`src/rtl/crp16_mmio_responder.sv`:
```
// CRP16 port-b MMIO responder: claims a 16-word I/O window and forwards all
// other accesses to RAM, matching the RAM's one-cycle read latency.
module crp16_mmio_responder #(
    parameter logic [15:0] IO_BASE     = 16'hFFF0,
    parameter int          SYNC_STAGES = 2
) (
    input  logic        i_clock,
    input  logic        i_reset,
    input  logic [15:0] i_cpu_address,
    input  logic [15:0] i_cpu_data,
    input  logic        i_cpu_wren,
    output logic [15:0] o_cpu_q,
    output logic [15:0] o_mem_address,
    output logic [15:0] o_mem_data,
    output logic        o_mem_wren,
    input  logic [15:0] i_mem_q,
    input  logic [9:0]  i_sw,
    input  logic [3:0]  i_key,
    output logic [9:0]  o_ledr,
    output logic [15:0] o_hex_value
);

    localparam logic [3:0] OFF_LED     = 4'h0;
    localparam logic [3:0] OFF_HEX     = 4'h1;
    localparam logic [3:0] OFF_SW      = 4'h2;
    localparam logic [3:0] OFF_KEY     = 4'h3;
    localparam logic [3:0] OFF_KEYEDGE = 4'h4;
    localparam logic [3:0] OFF_TCOUNT  = 4'h5;
    localparam logic [3:0] OFF_TPERIOD = 4'h6;
    localparam logic [3:0] OFF_TCTRL   = 4'h7;

    logic        w_io_hit;
    logic [3:0]  w_offset;
    logic        w_io_wr;
    logic        w_wr_led;
    logic        w_wr_hex;
    logic        w_wr_keyedge;
    logic        w_wr_tcount;
    logic        w_wr_tperiod;
    logic        w_wr_tctrl;

    logic [SYNC_STAGES-1:0][9:0] r_sw_sync;
    logic [SYNC_STAGES-1:0][3:0] r_key_sync;
    logic [9:0]  w_sw_s;
    logic [3:0]  w_key_s;
    logic [3:0]  r_key_prev;
    logic [3:0]  w_key_fall;
    logic [3:0]  r_keyedge;

    logic [9:0]  r_led;
    logic [15:0] r_hex;
    logic [15:0] r_tcount;
    logic [15:0] r_tperiod;
    logic        r_en;
    logic        r_auto;
    logic        r_exp;
    logic        w_fire;

    logic [15:0] w_rdata;
    logic        r_io_sel;
    logic [15:0] r_io_rdata;

    assign w_io_hit     = (i_cpu_address[15:4] == IO_BASE[15:4]);
    assign w_offset     = i_cpu_address[3:0];
    assign w_io_wr      = i_cpu_wren & w_io_hit;
    assign w_wr_led     = w_io_wr && (w_offset == OFF_LED);
    assign w_wr_hex     = w_io_wr && (w_offset == OFF_HEX);
    assign w_wr_keyedge = w_io_wr && (w_offset == OFF_KEYEDGE);
    assign w_wr_tcount  = w_io_wr && (w_offset == OFF_TCOUNT);
    assign w_wr_tperiod = w_io_wr && (w_offset == OFF_TPERIOD);
    assign w_wr_tctrl   = w_io_wr && (w_offset == OFF_TCTRL);

    assign o_mem_address = i_cpu_address;
    assign o_mem_data    = i_cpu_data;
    assign o_mem_wren    = i_cpu_wren & ~w_io_hit;

    // Key synchroniser flops reset to 1 so a reset never looks like a press.
    always_ff @(posedge i_clock or posedge i_reset) begin
        if (i_reset) begin
            r_sw_sync  <= '0;
            r_key_sync <= {SYNC_STAGES{4'hF}};
            r_key_prev <= 4'hF;
        end else begin
            r_sw_sync  <= {r_sw_sync[SYNC_STAGES-2:0], i_sw};
            r_key_sync <= {r_key_sync[SYNC_STAGES-2:0], i_key};
            r_key_prev <= w_key_s;
        end
    end

    assign w_sw_s     = r_sw_sync[SYNC_STAGES-1];
    assign w_key_s    = r_key_sync[SYNC_STAGES-1];
    assign w_key_fall = r_key_prev & ~w_key_s;

    // A press edge in the same cycle as its W1C keeps the bit set.
    always_ff @(posedge i_clock or posedge i_reset) begin
        if (i_reset) begin
            r_keyedge <= 4'h0;
        end else begin
            r_keyedge <= (r_keyedge & ~(w_wr_keyedge ? i_cpu_data[3:0] : 4'h0)) | w_key_fall;
        end
    end

    always_ff @(posedge i_clock or posedge i_reset) begin
        if (i_reset) begin
            r_led     <= '0;
            r_hex     <= '0;
            r_tperiod <= '0;
            r_auto    <= 1'b0;
        end else begin
            if (w_wr_led)     r_led     <= i_cpu_data[9:0];
            if (w_wr_hex)     r_hex     <= i_cpu_data;
            if (w_wr_tperiod) r_tperiod <= i_cpu_data;
            if (w_wr_tctrl)   r_auto    <= i_cpu_data[1];
        end
    end

    assign w_fire = r_en && (r_tcount == 16'h0000);

    // CPU writes to TCOUNT/EN override the timer's own update.
    always_ff @(posedge i_clock or posedge i_reset) begin
        if (i_reset) begin
            r_tcount <= '0;
            r_en     <= 1'b0;
            r_exp    <= 1'b0;
        end else begin
            if (w_wr_tcount) begin
                r_tcount <= i_cpu_data;
            end else if (r_en) begin
                if (r_tcount != 16'h0000) begin
                    r_tcount <= r_tcount - 16'd1;
                end else if (r_auto) begin
                    r_tcount <= r_tperiod;
                end
            end

            if (w_wr_tctrl) begin
                r_en <= i_cpu_data[0];
            end else if (w_fire && !r_auto) begin
                r_en <= 1'b0;
            end

            r_exp <= (r_exp & ~(w_wr_tctrl & i_cpu_data[15])) | w_fire;
        end
    end

    always_comb begin
        w_rdata = 16'h0000;
        case (w_offset)
            OFF_LED:     w_rdata = {6'b0, r_led};
            OFF_HEX:     w_rdata = r_hex;
            OFF_SW:      w_rdata = {6'b0, w_sw_s};
            OFF_KEY:     w_rdata = {12'b0, ~w_key_s};
            OFF_KEYEDGE: w_rdata = {12'b0, r_keyedge};
            OFF_TCOUNT:  w_rdata = r_tcount;
            OFF_TPERIOD: w_rdata = r_tperiod;
            OFF_TCTRL:   w_rdata = {r_exp, 13'b0, r_auto, r_en};
            default:     w_rdata = 16'h0000;
        endcase
    end

    always_ff @(posedge i_clock or posedge i_reset) begin
        if (i_reset) begin
            r_io_sel   <= 1'b0;
            r_io_rdata <= '0;
        end else begin
            r_io_sel   <= w_io_hit;
            r_io_rdata <= w_rdata;
        end
    end

    assign o_cpu_q     = r_io_sel ? r_io_rdata : i_mem_q;
    assign o_ledr      = r_led;
    assign o_hex_value = r_hex;

endmodule

```
`config.mk`:
```
export PLATFORM = asap7
export DESIGN_NAME = crp16_mmio_responder
export DESIGN_NICKNAME = d
export VERILOG_FILES = /design/src/rtl/crp16_mmio_responder.sv
export SDC_FILE = /design/constraint.sdc
export NUM_CORES = 1
export LEC_CHECK = 0
export BUFFER_PORTS_ARGS = -buffer_cell BUFx2_ASAP7_75t_R
export CORE_ASPECT_RATIO = 0.7
export CORE_UTILIZATION = 40
export CORNER = TC
export CTS_CLUSTER_SIZE = 14
export DETAILED_ROUTE_END_ITERATION = 12
export SETUP_SLACK_MARGIN = 20.0
export SYNTH_ARGS = -nofsm -noshare
export SYNTH_HDL_FRONTEND = slang
export SYNTH_SLANG_ARGS = --single-unit
export TNS_END_PERCENT = 20
```
`constraint.sdc`:
```
# times in ps, capacitances in fF
create_clock -name i_clock -period 550 [get_ports i_clock]
set_clock_uncertainty 15 [all_clocks]
set_input_delay 0 -clock i_clock [delete_from_list [all_inputs] [get_ports i_clock]]
set_output_delay 0 -clock i_clock [all_outputs]
set_load 2 [all_outputs]
```
==> flow_summary.json, run 1 <==
{
  "clk_latency_ps": 83,
  "critical_path_class": "reg2reg",
  "vias": 7033,
  "netlist_area_um2": 84.65,
  "cp.arrival_ps": 417,
  "ys_types": 39,
  "p_leak_nw": 95.84,
  "nets": 1039,
  "ys.flop_type": "DFFASRHQNx1",
  "dp_worst_setup_slack_ps": 190.2,
  "hold_path_class": "in2async",
  "core_area_um2": 205.9,
  "synthCells": 564,
  "ys_seq_elements": 114,
  "rsz0062_at_grt": "no",
  "overflow": 0,
  "final_cell_area_um2": 117.6,
  "diodes": 0,
  "synth_area_leaders": "DFFASRHQNx1 51%, AO21x1 6.6%, OA21x2 5.7%",
  "tightest_slew_ps": 260.3,
  "ios": 140,
  "ys_seq_area_frac": 0.5105,
  "synthArstFlopShare": 1.000,
  "drt_iter0_markers": 151,
  "startpoint_type": "flop",
  "ys_warn_count": 1,
  "required_ps": 609,
  "wirelength_mm": 2.116,
  "drive_gt1_frac": 0.4893,
  "nFillCells": 1066,
  "numPortBuffers": 139,
  "power-per-cell-area_nw_per_um2": 4459,
  "vias_per_cell": 6.567,
  "grt_util_all_layers": 0.09491,
  "ant_nets": 0,
  "avgSynthCellArea_um2": 0.1501,
  "fin_hold_ws_ps": -6.811,
  "dpl_cell_area_um2": 98.33,
  "violations": "negative hold slack",
  "setup_ws_ps": 191.7,
  "finalCritPeriodShare": 0.6514,
  "finalHoldViolations": 5,
  "grt_pass1_wl_mm": 3.284,
  "drc": 0,
  "grt_max_degree": 74,
  "gp_congestion": 0.5699,
  "fp.dieH_um": 14.17,
  "first_global_vias": 6404,
  "die_w_um": 19.39,
  "max_freq_mhz": 2791,
  "crit_path_end_kind": "flop",
  "tns_ps": 0,
  "clk_pin_slew_ps": 14,
  "maxCapViolations": 0,
  "start_util": 0.4111,
  "cts_made_buffers": 17,
  "cts_buffer_depth": 2,
  "crit_fanout": 13,
  "synth_top_area_frac": 0.5105,
  "cts_tree": "built",
  "synth_largest_area_cell": "DFFASRHQNx1",
  "die-area_um2": 274.7,
  "min_period_ps": 358.3,
  "syn_to_final_growth_pct": 38.91,
  "setup_violations": 0,
  "cts_sinks": 114,
  "maxSlewHeadroom": 0.1867,
  "rows": 44,
  "peakVddDrop_v": 0.001919,
  "dp_hpwl_mm": 1.441,
  "h-tree-depth": 4,
  "first_pass_iters": 4,
  "status": "finished with violations",
  "wl_per_cell_um": 1.976,
  "drv_slew": 0,
  "cts_root_buf": "BUFx4"
}
-- power breakdown --
group	total (W)	internal, W	switching [W]
sequential	0.000177	0.000174	0.00000266
clock	0.000276	0.000180	0.0000963
combinational	0.0000712	0.0000358	0.0000353
-- layer usage --
metal | part of all wire | vias to the layer above | wire length, um | global-route usage
M1 | - | 2606 | - | -
M4 | 0.11 | 87 | 242 | 0.03147
M5 | 0.032 | 0 | 67 | 0.02487
M7 | 0 | - | 0 | 0
M2 | 0.41 | 3813 | 865 | 0.2368
M6 | 0 | 0 | 0 | 0
M3 | 0.44 | 527 | 940 | 0.1725
-- path summary, 6_finish.rpt --
kind	startpoint	endpoint	slack, ps	cells after the start
setup reg to reg	r_tcount[1]	r_tcount[4]	192	5
setup / recovery	r_tcount[1]	r_tcount[4]	192	5
max in group asynchronous	i_reset	r_key_prev[3]	384	7
hold / removal	i_reset	o_hex_value[2]	-7	7
min in group i_clock	i_cpu_address[13]	r_io_sel	0.3	6
hold reg to reg	r_sw_sync[3]	w_sw_s[3]	30	1
-- placed cells by master (no fill, tap or decap), types with 5 or more instances in the layout --
cell type      n
OA211x2        8
OAI21x1        7
AND3x1        21
AND4x1         7
BUFx10        18
DFFASRHQNx1  114
AND2x2        12
OA21x2        47
INVx1         79
XNOR2x2        8
OR4x1          8
NAND2x1       24
OR3x1          5
OAI22x1       14
TIEHIx1      114
AO21x1        64
BUFx2        334
AO222x2        6
BUFx8          6
OA22x2         7
AND4x2         5
NOR2x1        22
AOI22x1        6
AO221x2        5
-- cell families (layout without fill, tap and decap cells) --
family	count (synthesis)	after routing	share of synthesized area
compound gates	178	178	0.2379
simple gates	117	117	0.1340
buf+inv	144	450	0.09817
flops	114	114	0.5105
xor+xnor	10	10	0.01895
other cells	1	114	0.0005167
-- per-stage QoR --
stage / instances / utilization / total power (W)
6_report: 1071 / 0.5710 / 0.0005243
5_1_grt: 1071 / 0.5710 / 0.0005393
4_1_cts: 1054 / 0.5650 / 0.0005235
3_5_place_dp: 848 / 0.4775 / 0.0002305
3_3_place_gp: 848 / 0.4775 / 0.0002302
2_1_floorplan: 677 / - / 0.0002144
-- synthesized netlist by cell type (2+ instances only) --
library cell,n
AND2x2,12
AND3x1,21
AND4x1,7
AND4x2,5
AND5x1,4
AND5x2,2
AO21x1,64
AO221x2,5
AO222x2,6
AO22x1,3
AOI21x1,4
AOI221x1,3
AOI22x1,6
BUFx2,58
BUFx3,2
BUFx6f,2
DFFASRHQNx1,114
INVx1,80
INVx2,2
NAND2x1,24
NOR2x1,22
OA211x2,8
OA21x2,47
OA222x2,2
OA22x2,7
OAI21x1,7
OAI22x1,14
OR2x2,3
OR3x1,5
OR4x1,8
XNOR2x2,8
XOR2x2,2
-- critical path, cell delays in order, from the launching register on --
cell	delay (ps)
DFFASRHQNx1	80
AND5x2	57
AND5x2	60
NAND2x2	24
OA211x2	60
AO222x2	51
-- state kept, by name (all words and copies together) (netlist names) --
name,count
r_key_prev,4
r_key_sync,4
r_auto,1
r_sw_sync,10
r_tperiod,16
r_exp,1
o_ledr,10
o_hex_value,16
w_sw_s,10
r_en,1
r_io_rdata,16
r_keyedge,4
w_key_s,4
r_io_sel,1
r_tcount,16
-- layout make-up --
| type | instances | area (um^2) | share of cell area |
|---|---|---|---|
| timing repair buffer | 340 | 25.05 | 0.2130 |
| inverter | 82 | 3.645 | 0.03100 |
| clock buffer | 25 | 4.826 | 0.04104 |
| tie | 114 | 4.986 | 0.04241 |
| tap | 88 | 2.566 | 0.02182 |
| clock inverter | 3 | 0.2187 | 0.001860 |
| multi-input combinational | 305 | 33.08 | 0.2813 |
| sequential | 114 | 43.22 | 0.3675 |
-- timing repair --
| action | in CTS | in global routing |
|---|---|---|
| hold endpoints to repair | 127 | 5 |
| gates resized for setup | 0 | 0 |
| setup buffers | 0 | 0 |
| hold buffers | 178 | 17 |
Note: power is estimated with default switching activity, not from simulation.
==> run 2, diff against run 1 <==
==> constraint.sdc (replaced) <==
# times in ps, capacitances in fF
create_clock -name i_clock -period 370 [get_ports i_clock]
set_clock_uncertainty 15 [all_clocks]
set_input_delay 0 -clock i_clock [delete_from_list [all_inputs] [get_ports i_clock]]
set_output_delay 0 -clock i_clock [all_outputs]
set_load 2 [all_outputs]
==> run 2 against run 1 <==
- die area unchanged
- combinational power up 53%
- largest power group unchanged
- core utilization up 1.0 points
- count of clock-buffer cells in the layout down 4
- clock power up 47%
- the flow still finishes with violations (negative hold slack)
==> flow_summary.json, run 2 (synthesis gave the netlist of run 1 again) <==
{
  "status": "finished with violations",
  "violations": "negative hold slack",
  "dpl_cell_area_um2": 99.76,
  "syn_to_final_growth_pct": 41.41,
  "cp.arrival_ps": 405,
  "rows": 44,
  "die-area_um2": 274.7,
  "wl_per_cell_um": 1.984,
  "core_area_um2": 205.9,
  "power-per-cell-area_nw_per_um2": 6484,
  "final_common_cell": "BUFx2",
  "vias_per_cell": 6.558,
  "crit_path_end_kind": "flop",
  "ant_nets": 0,
  "dp_hpwl_mm": 1.485,
  "grt_pass1_wl_mm": 3.325,
  "ctsResizeCount": 0,
  "first_global_vias": 6657,
  "tns_ps": 0,
  "min_period_ps": 344.6,
  "p_leak_nw": 99.56,
  "max_freq_mhz": 2902,
  "cp_common_cell": "AND5x2",
  "finalCritPeriodShare": 0.9315,
  "overflow": 0,
  "setup_violations": 0,
  "dp_worst_setup_slack_ps": 23.05,
  "max_stage_delay_ps": 74,
  "fin_hold_ws_ps": -1.719,
  "peakVddDrop_v": 0.003276,
  "maxCapViolations": 0,
  "cts_made_buffers": 17,
  "rr_startpoint": "r_tcount[3]",
  "crit_chain": "AND5x2 -> AND5x2 -> NAND2x2 -> OA211x2 -> AO222x2",
  "crit_family": "simple AND/OR/NAND/NOR gates",
  "drt_iter0_markers": 221,
  "startpoint": "r_tcount[3]",
  "final_cell_area_um2": 119.7,
  "hold_path_class": "in2reg",
  "die_w_um": 19.39,
  "finalHoldViolations": 1,
  "crit_fanout": 8,
  "tightest_slew_ps": 218.5,
  "vias": 7220,
  "clk_pin_slew_ps": 14,
  "drv_slew": 0,
  "startpoint_type": "flop",
  "gp_congestion": 0.5879,
  "required_ps": 430,
  "setup_ws_ps": 25.36,
  "wirelength_mm": 2.184,
  "grt_max_degree": 49,
  "numPortBuffers": 139,
  "cpMaxStageDelayCell": "DFFASRHQNx1",
  "clk_latency_ps": 84,
  "cts_buffer_depth": 2,
  "cts_tree": "built",
  "start_util": 0.4111,
  "drive_gt1_frac": 0.5044,
  "placed_cells": 865,
  "first_pass_iters": 4,
  "grt_util_all_layers": 0.09662,
  "layout_common_cells": "342 x BUFx2, 114 x DFFASRHQNx1, 114 x TIEHIx1, 79 x INVx1, 64 x AO21x1",
  "rsz0062_at_grt": "no",
  "fp.dieH_um": 14.17,
  "h-tree-depth": 4,
  "cts_sinks": 114,
  "drc": 0,
  "cts_root_buf": "BUFx4",
  "min_from": "i_cpu_address[7]",
  "critical_path_class": "reg2reg",
  "maxSlewHeadroom": 0.3170,
  "crit_buf_inv": 0,
  "diodes": 0,
  "final_cells": 1101,
  "nets": 1065,
  "ios": 140
}
==> run 2: cell types whose count changed in the layout (fill, tap and decap cells not counted), moves of 2 or more <==
cell / before / now
INVx4: 0 / 3
BUFx2: 334 / 342
BUFx8: 6 / 3
INVx5: 0 / 3
INVx3: 4 / 6
BUFx3: 3 / 21
==> run 2: worst reg2reg max path, stage by stage, from the launching register on <==
cell and delay, ps:
DFFASRHQNx1 74, AND5x2 59, AND5x2 61, NAND2x2 27, OA211x2 53, AO222x2 48
==> run 2: final timing paths <==
path,endpoint,slack [ps],cells past startpoint
setup / recovery,r_tcount[2],25,5
hold / removal,r_io_sel,-2,6
setup reg to reg,r_tcount[2],25,5
hold reg to reg,w_key_s[0],28,1
max in group asynchronous,r_sw_sync[9],193,8
min in group asynchronous,r_key_sync[2],4,7
==> run 2: metal layers <==
metal  track usage  wire length (um)  vias up
M6               0                 0        0
M1               -                 -     2665
M7               0                 0        -
M2          0.2315               845     3911
M3          0.1828               997      543
M5         0.02763                75        2
M4         0.03119               266       99
==> run 2: what timing repair did <==
item | CTS | global route
endpoints found under the setup margin | 3 | 10
endpoints found under the hold margin | 147 | 7
hold buffers | 181 | 22
setup buffers | 0 | 0
pin swaps | 1 | 1
gates cloned | 0 | 1
==> run 2: area by class of cell <==
cell class,count,area (um^2)
tie,114,4.986
inverter,82,3.645
tap,88,2.566
clock buffer,21,4.097
timing repair buffer,365,27.06
multi-input combinational,306,33.20
fill,1070,86.23
clock inverter,11,0.9331
sequential,114,43.22
==> run 2: report_power, final <==
part | switching [W] | leakage, nW | internal, W
registers | 0.00000371 | 19.0 | 0.000259
logic | 0.0000536 | 73.5 | 0.0000549
clock network | 0.000165 | 7.13 | 0.000240
total | 0.000222 | 99.6 | 0.000554
==> run 2: through the flow <==
| stage | hold WS (ps) | power, W | utilization |
|---|---|---|---|
| finish | -1.719 | 0.0007762 | 0.5813 |
| global route | 0.2853 | 0.0007979 | 0.5813 |
| CTS | -65.42 | 0.0007748 | 0.5729 |
| detailed placement | -9.523 | 0.0003439 | 0.4844 |
| global placement | -9.639 | 0.0003433 | 0.4844 |
| floorplan | -25.38 | 0.0003181 | - |
==> run 3, diff against run 2 <==
--- a/config.mk
+++ b/config.mk
@@ -11,6 +11,7 @@
 export CORNER = TC
 export CTS_CLUSTER_SIZE = 14
 export DETAILED_ROUTE_END_ITERATION = 12
+export RECOVER_POWER = 50
 export SETUP_SLACK_MARGIN = 20.0
 export SYNTH_ARGS = -nofsm -noshare
 export SYNTH_HDL_FRONTEND = slang
==> run 3 against run 2 <==
- the flow still finishes with violations (negative hold slack)
- final area about the same
- wire length unchanged
- combinational power about the same
- core utilization about the same
- clock power about the same
- global-route usage unchanged
- count of clock-buffer cells in the layout unchanged
- sequential share of layout area about the same
- sequential power about the same
- critical endpoint unchanged
- largest power group unchanged
==> flow_summary.json, run 3 (synthesis gave the netlist of run 1 again) <==
{
  "final_cell_area_um2": 119.6,
  "power_frac_seq": 0.338,
  "min_path_cells": 6,
  "maxCapViolations": 0,
  "start_util": 0.4111,
  "die_w_um": 19.39,
  "ios": 140,
  "grt_max_degree": 49,
  "diodes": 0,
  "layout_common_cells": "346 x BUFx2, 114 x DFFASRHQNx1, 114 x TIEHIx1, 81 x INVx1, 64 x AO21x1",
  "rsz0062_at_grt": "no",
  "grt_pass1_wl_mm": 3.325,
  "ff_latch_area_um2": 43.22,
  "cts_tree": "built",
  "fin_hold_ws_ps": -1.649,
  "core_area_um2": 205.9,
  "syn_to_final_growth_pct": 41.29,
  "vias_per_cell": 6.555,
  "maxSlewHeadroom": 0.3141,
  "p_switching_w": 0.0002223,
  "gp_congestion": 0.5879,
  "nets": 1065,
  "ant_nets": 0,
  "drive_gt1_frac": 0.5025,
  "power-per-cell-area_nw_per_um2": 6487,
  "final_common_cell": "BUFx2",
  "cts_buffer_depth": 2,
  "fp.dieH_um": 14.17,
  "dp_worst_setup_slack_ps": 23.05,
  "cp.arrival_ps": 405,
  "vias": 7217,
  "finalHoldViolations": 1,
  "first_pass_iters": 4,
  "reg2reg_depth": 5,
  "ctsResizeCount": 0,
  "cts_made_buffers": 17,
  "tightest_slew_ps": 219.5,
  "setup_violations": 0,
  "cts_sinks": 114,
  "p_leak_nw": 99.32,
  "tns_ps": 0,
  "first_global_vias": 6657,
  "clk_pin_slew_ps": 14,
  "total_power_w": 0.0007758,
  "cts_root_buf": "BUFx4",
  "setup_ws_ps": 25.35,
  "rows": 44,
  "critical_path_class": "reg2reg",
  "p_sw_frac": 0.2865,
  "die-area_um2": 274.7,
  "drv_slew": 0,
  "numPortBuffers": 139,
  "p_comb_frac": 0.139,
  "status": "finished with violations",
  "dp_hpwl_mm": 1.485,
  "startpoint_type": "flop",
  "max_freq_mhz": 2902,
  "nFillCells": 1070,
  "required_ps": 430,
  "hold_path_class": "in2reg",
  "clk_latency_ps": 84,
  "peakVddDrop_v": 0.003277,
  "drc": 0,
  "violations": "negative hold slack",
  "multi_input_area_um2": 33.20,
  "grt_util_all_layers": 0.09662,
  "crit_fanout": 8,
  "clkPwrFrac": 0.522,
  "min_period_ps": 344.6,
  "finalCritPeriodShare": 0.9315,
  "wl_per_cell_um": 1.984,
  "drt_iter0_markers": 222,
  "wirelength_mm": 2.184,
  "intPower_w": 0.0005535,
  "overflow": 0,
  "h-tree-depth": 4,
  "crit_path_end_kind": "flop",
  "dpl_cell_area_um2": 99.76
}
==> run 3: timing repair <==
action                                 CTS  global route
pin swaps                                1             1
setup endpoints to repair                3            10
hold buffers                           181            22
setup buffers                            0             0
endpoints found under the hold margin  147             7
gates cloned                             0             1
==> run 3: metrics by stage <==
| stage | hold slack (ps) | util | std cells |
|---|---|---|---|
| final | -1.649 | 0.5808 | 1101 |
| after global routing | 0.2853 | 0.5808 | 1101 |
| after CTS | -65.42 | 0.5729 | 1078 |
| after detailed placement | -9.523 | 0.4844 | 865 |
| after global placement | -9.639 | 0.4844 | 865 |
| after floorplan | -25.38 | - | 677 |
==> run 3: worst paths after layout <==
| path | slack (ps) | startpoint | to |
|---|---|---|---|
| max | 25 | r_tcount[3] | r_tcount[2] |
| min | -2 | i_cpu_address[7] | r_io_sel |
| max reg2reg | 25 | r_tcount[3] | r_tcount[2] |
| min reg2reg | 28 | r_key_sync[0] | w_key_s[0] |
| max in group asynchronous | 130 | i_reset | r_sw_sync[9] |
| min in group asynchronous | 53 | i_reset | r_key_sync[2] |
==> run 3: critical path, stage by stage (launching register included) <==
cell	delay, ps
DFFASRHQNx1	74
AND5x2	58
AND5x2	60
NAND2x2	26
OA211x2	52
AO222x2	46
==> run 3: area by class of cell <==
class / instances / share of cell area
Timing Repair Buffer: 365 / 0.2258
Inverter: 82 / 0.03011
Clock buffer: 21 / 0.03426
Tie cell: 114 / 0.04169
Tap cell: 88 / 0.02146
Sequential cell: 114 / 0.3613
Clock inverter: 11 / 0.007802
Multi-Input combinational cell: 306 / 0.2776
==> run 3: power groups by stage <==
| stage | logic [W] | clock network (W) | registers (W) |
|---|---|---|---|
| after CTS | 0.000104 | 0.000408 | 0.000263 |
| after global routing | 0.000114 | 0.000421 | 0.000263 |
| final | 0.000108 | 0.000405 | 0.000263 |
| after detailed placement | 0.0000758 | 0 | 0.000268 |
| after global placement | 0.0000754 | 0 | 0.000268 |
| after floorplan | 0.0000503 | 0 | 0.000268 |
==> run 3: metal layers <==
metal | wire, um | GRT usage | up-vias
M1 | - | - | 2665
M3 | 997 | 0.1828 | 547
M4 | 268 | 0.03119 | 99
M6 | 0 | 0 | 0
M7 | 0 | 0 | -
M2 | 843 | 0.2315 | 3904
M5 | 75 | 0.02763 | 2
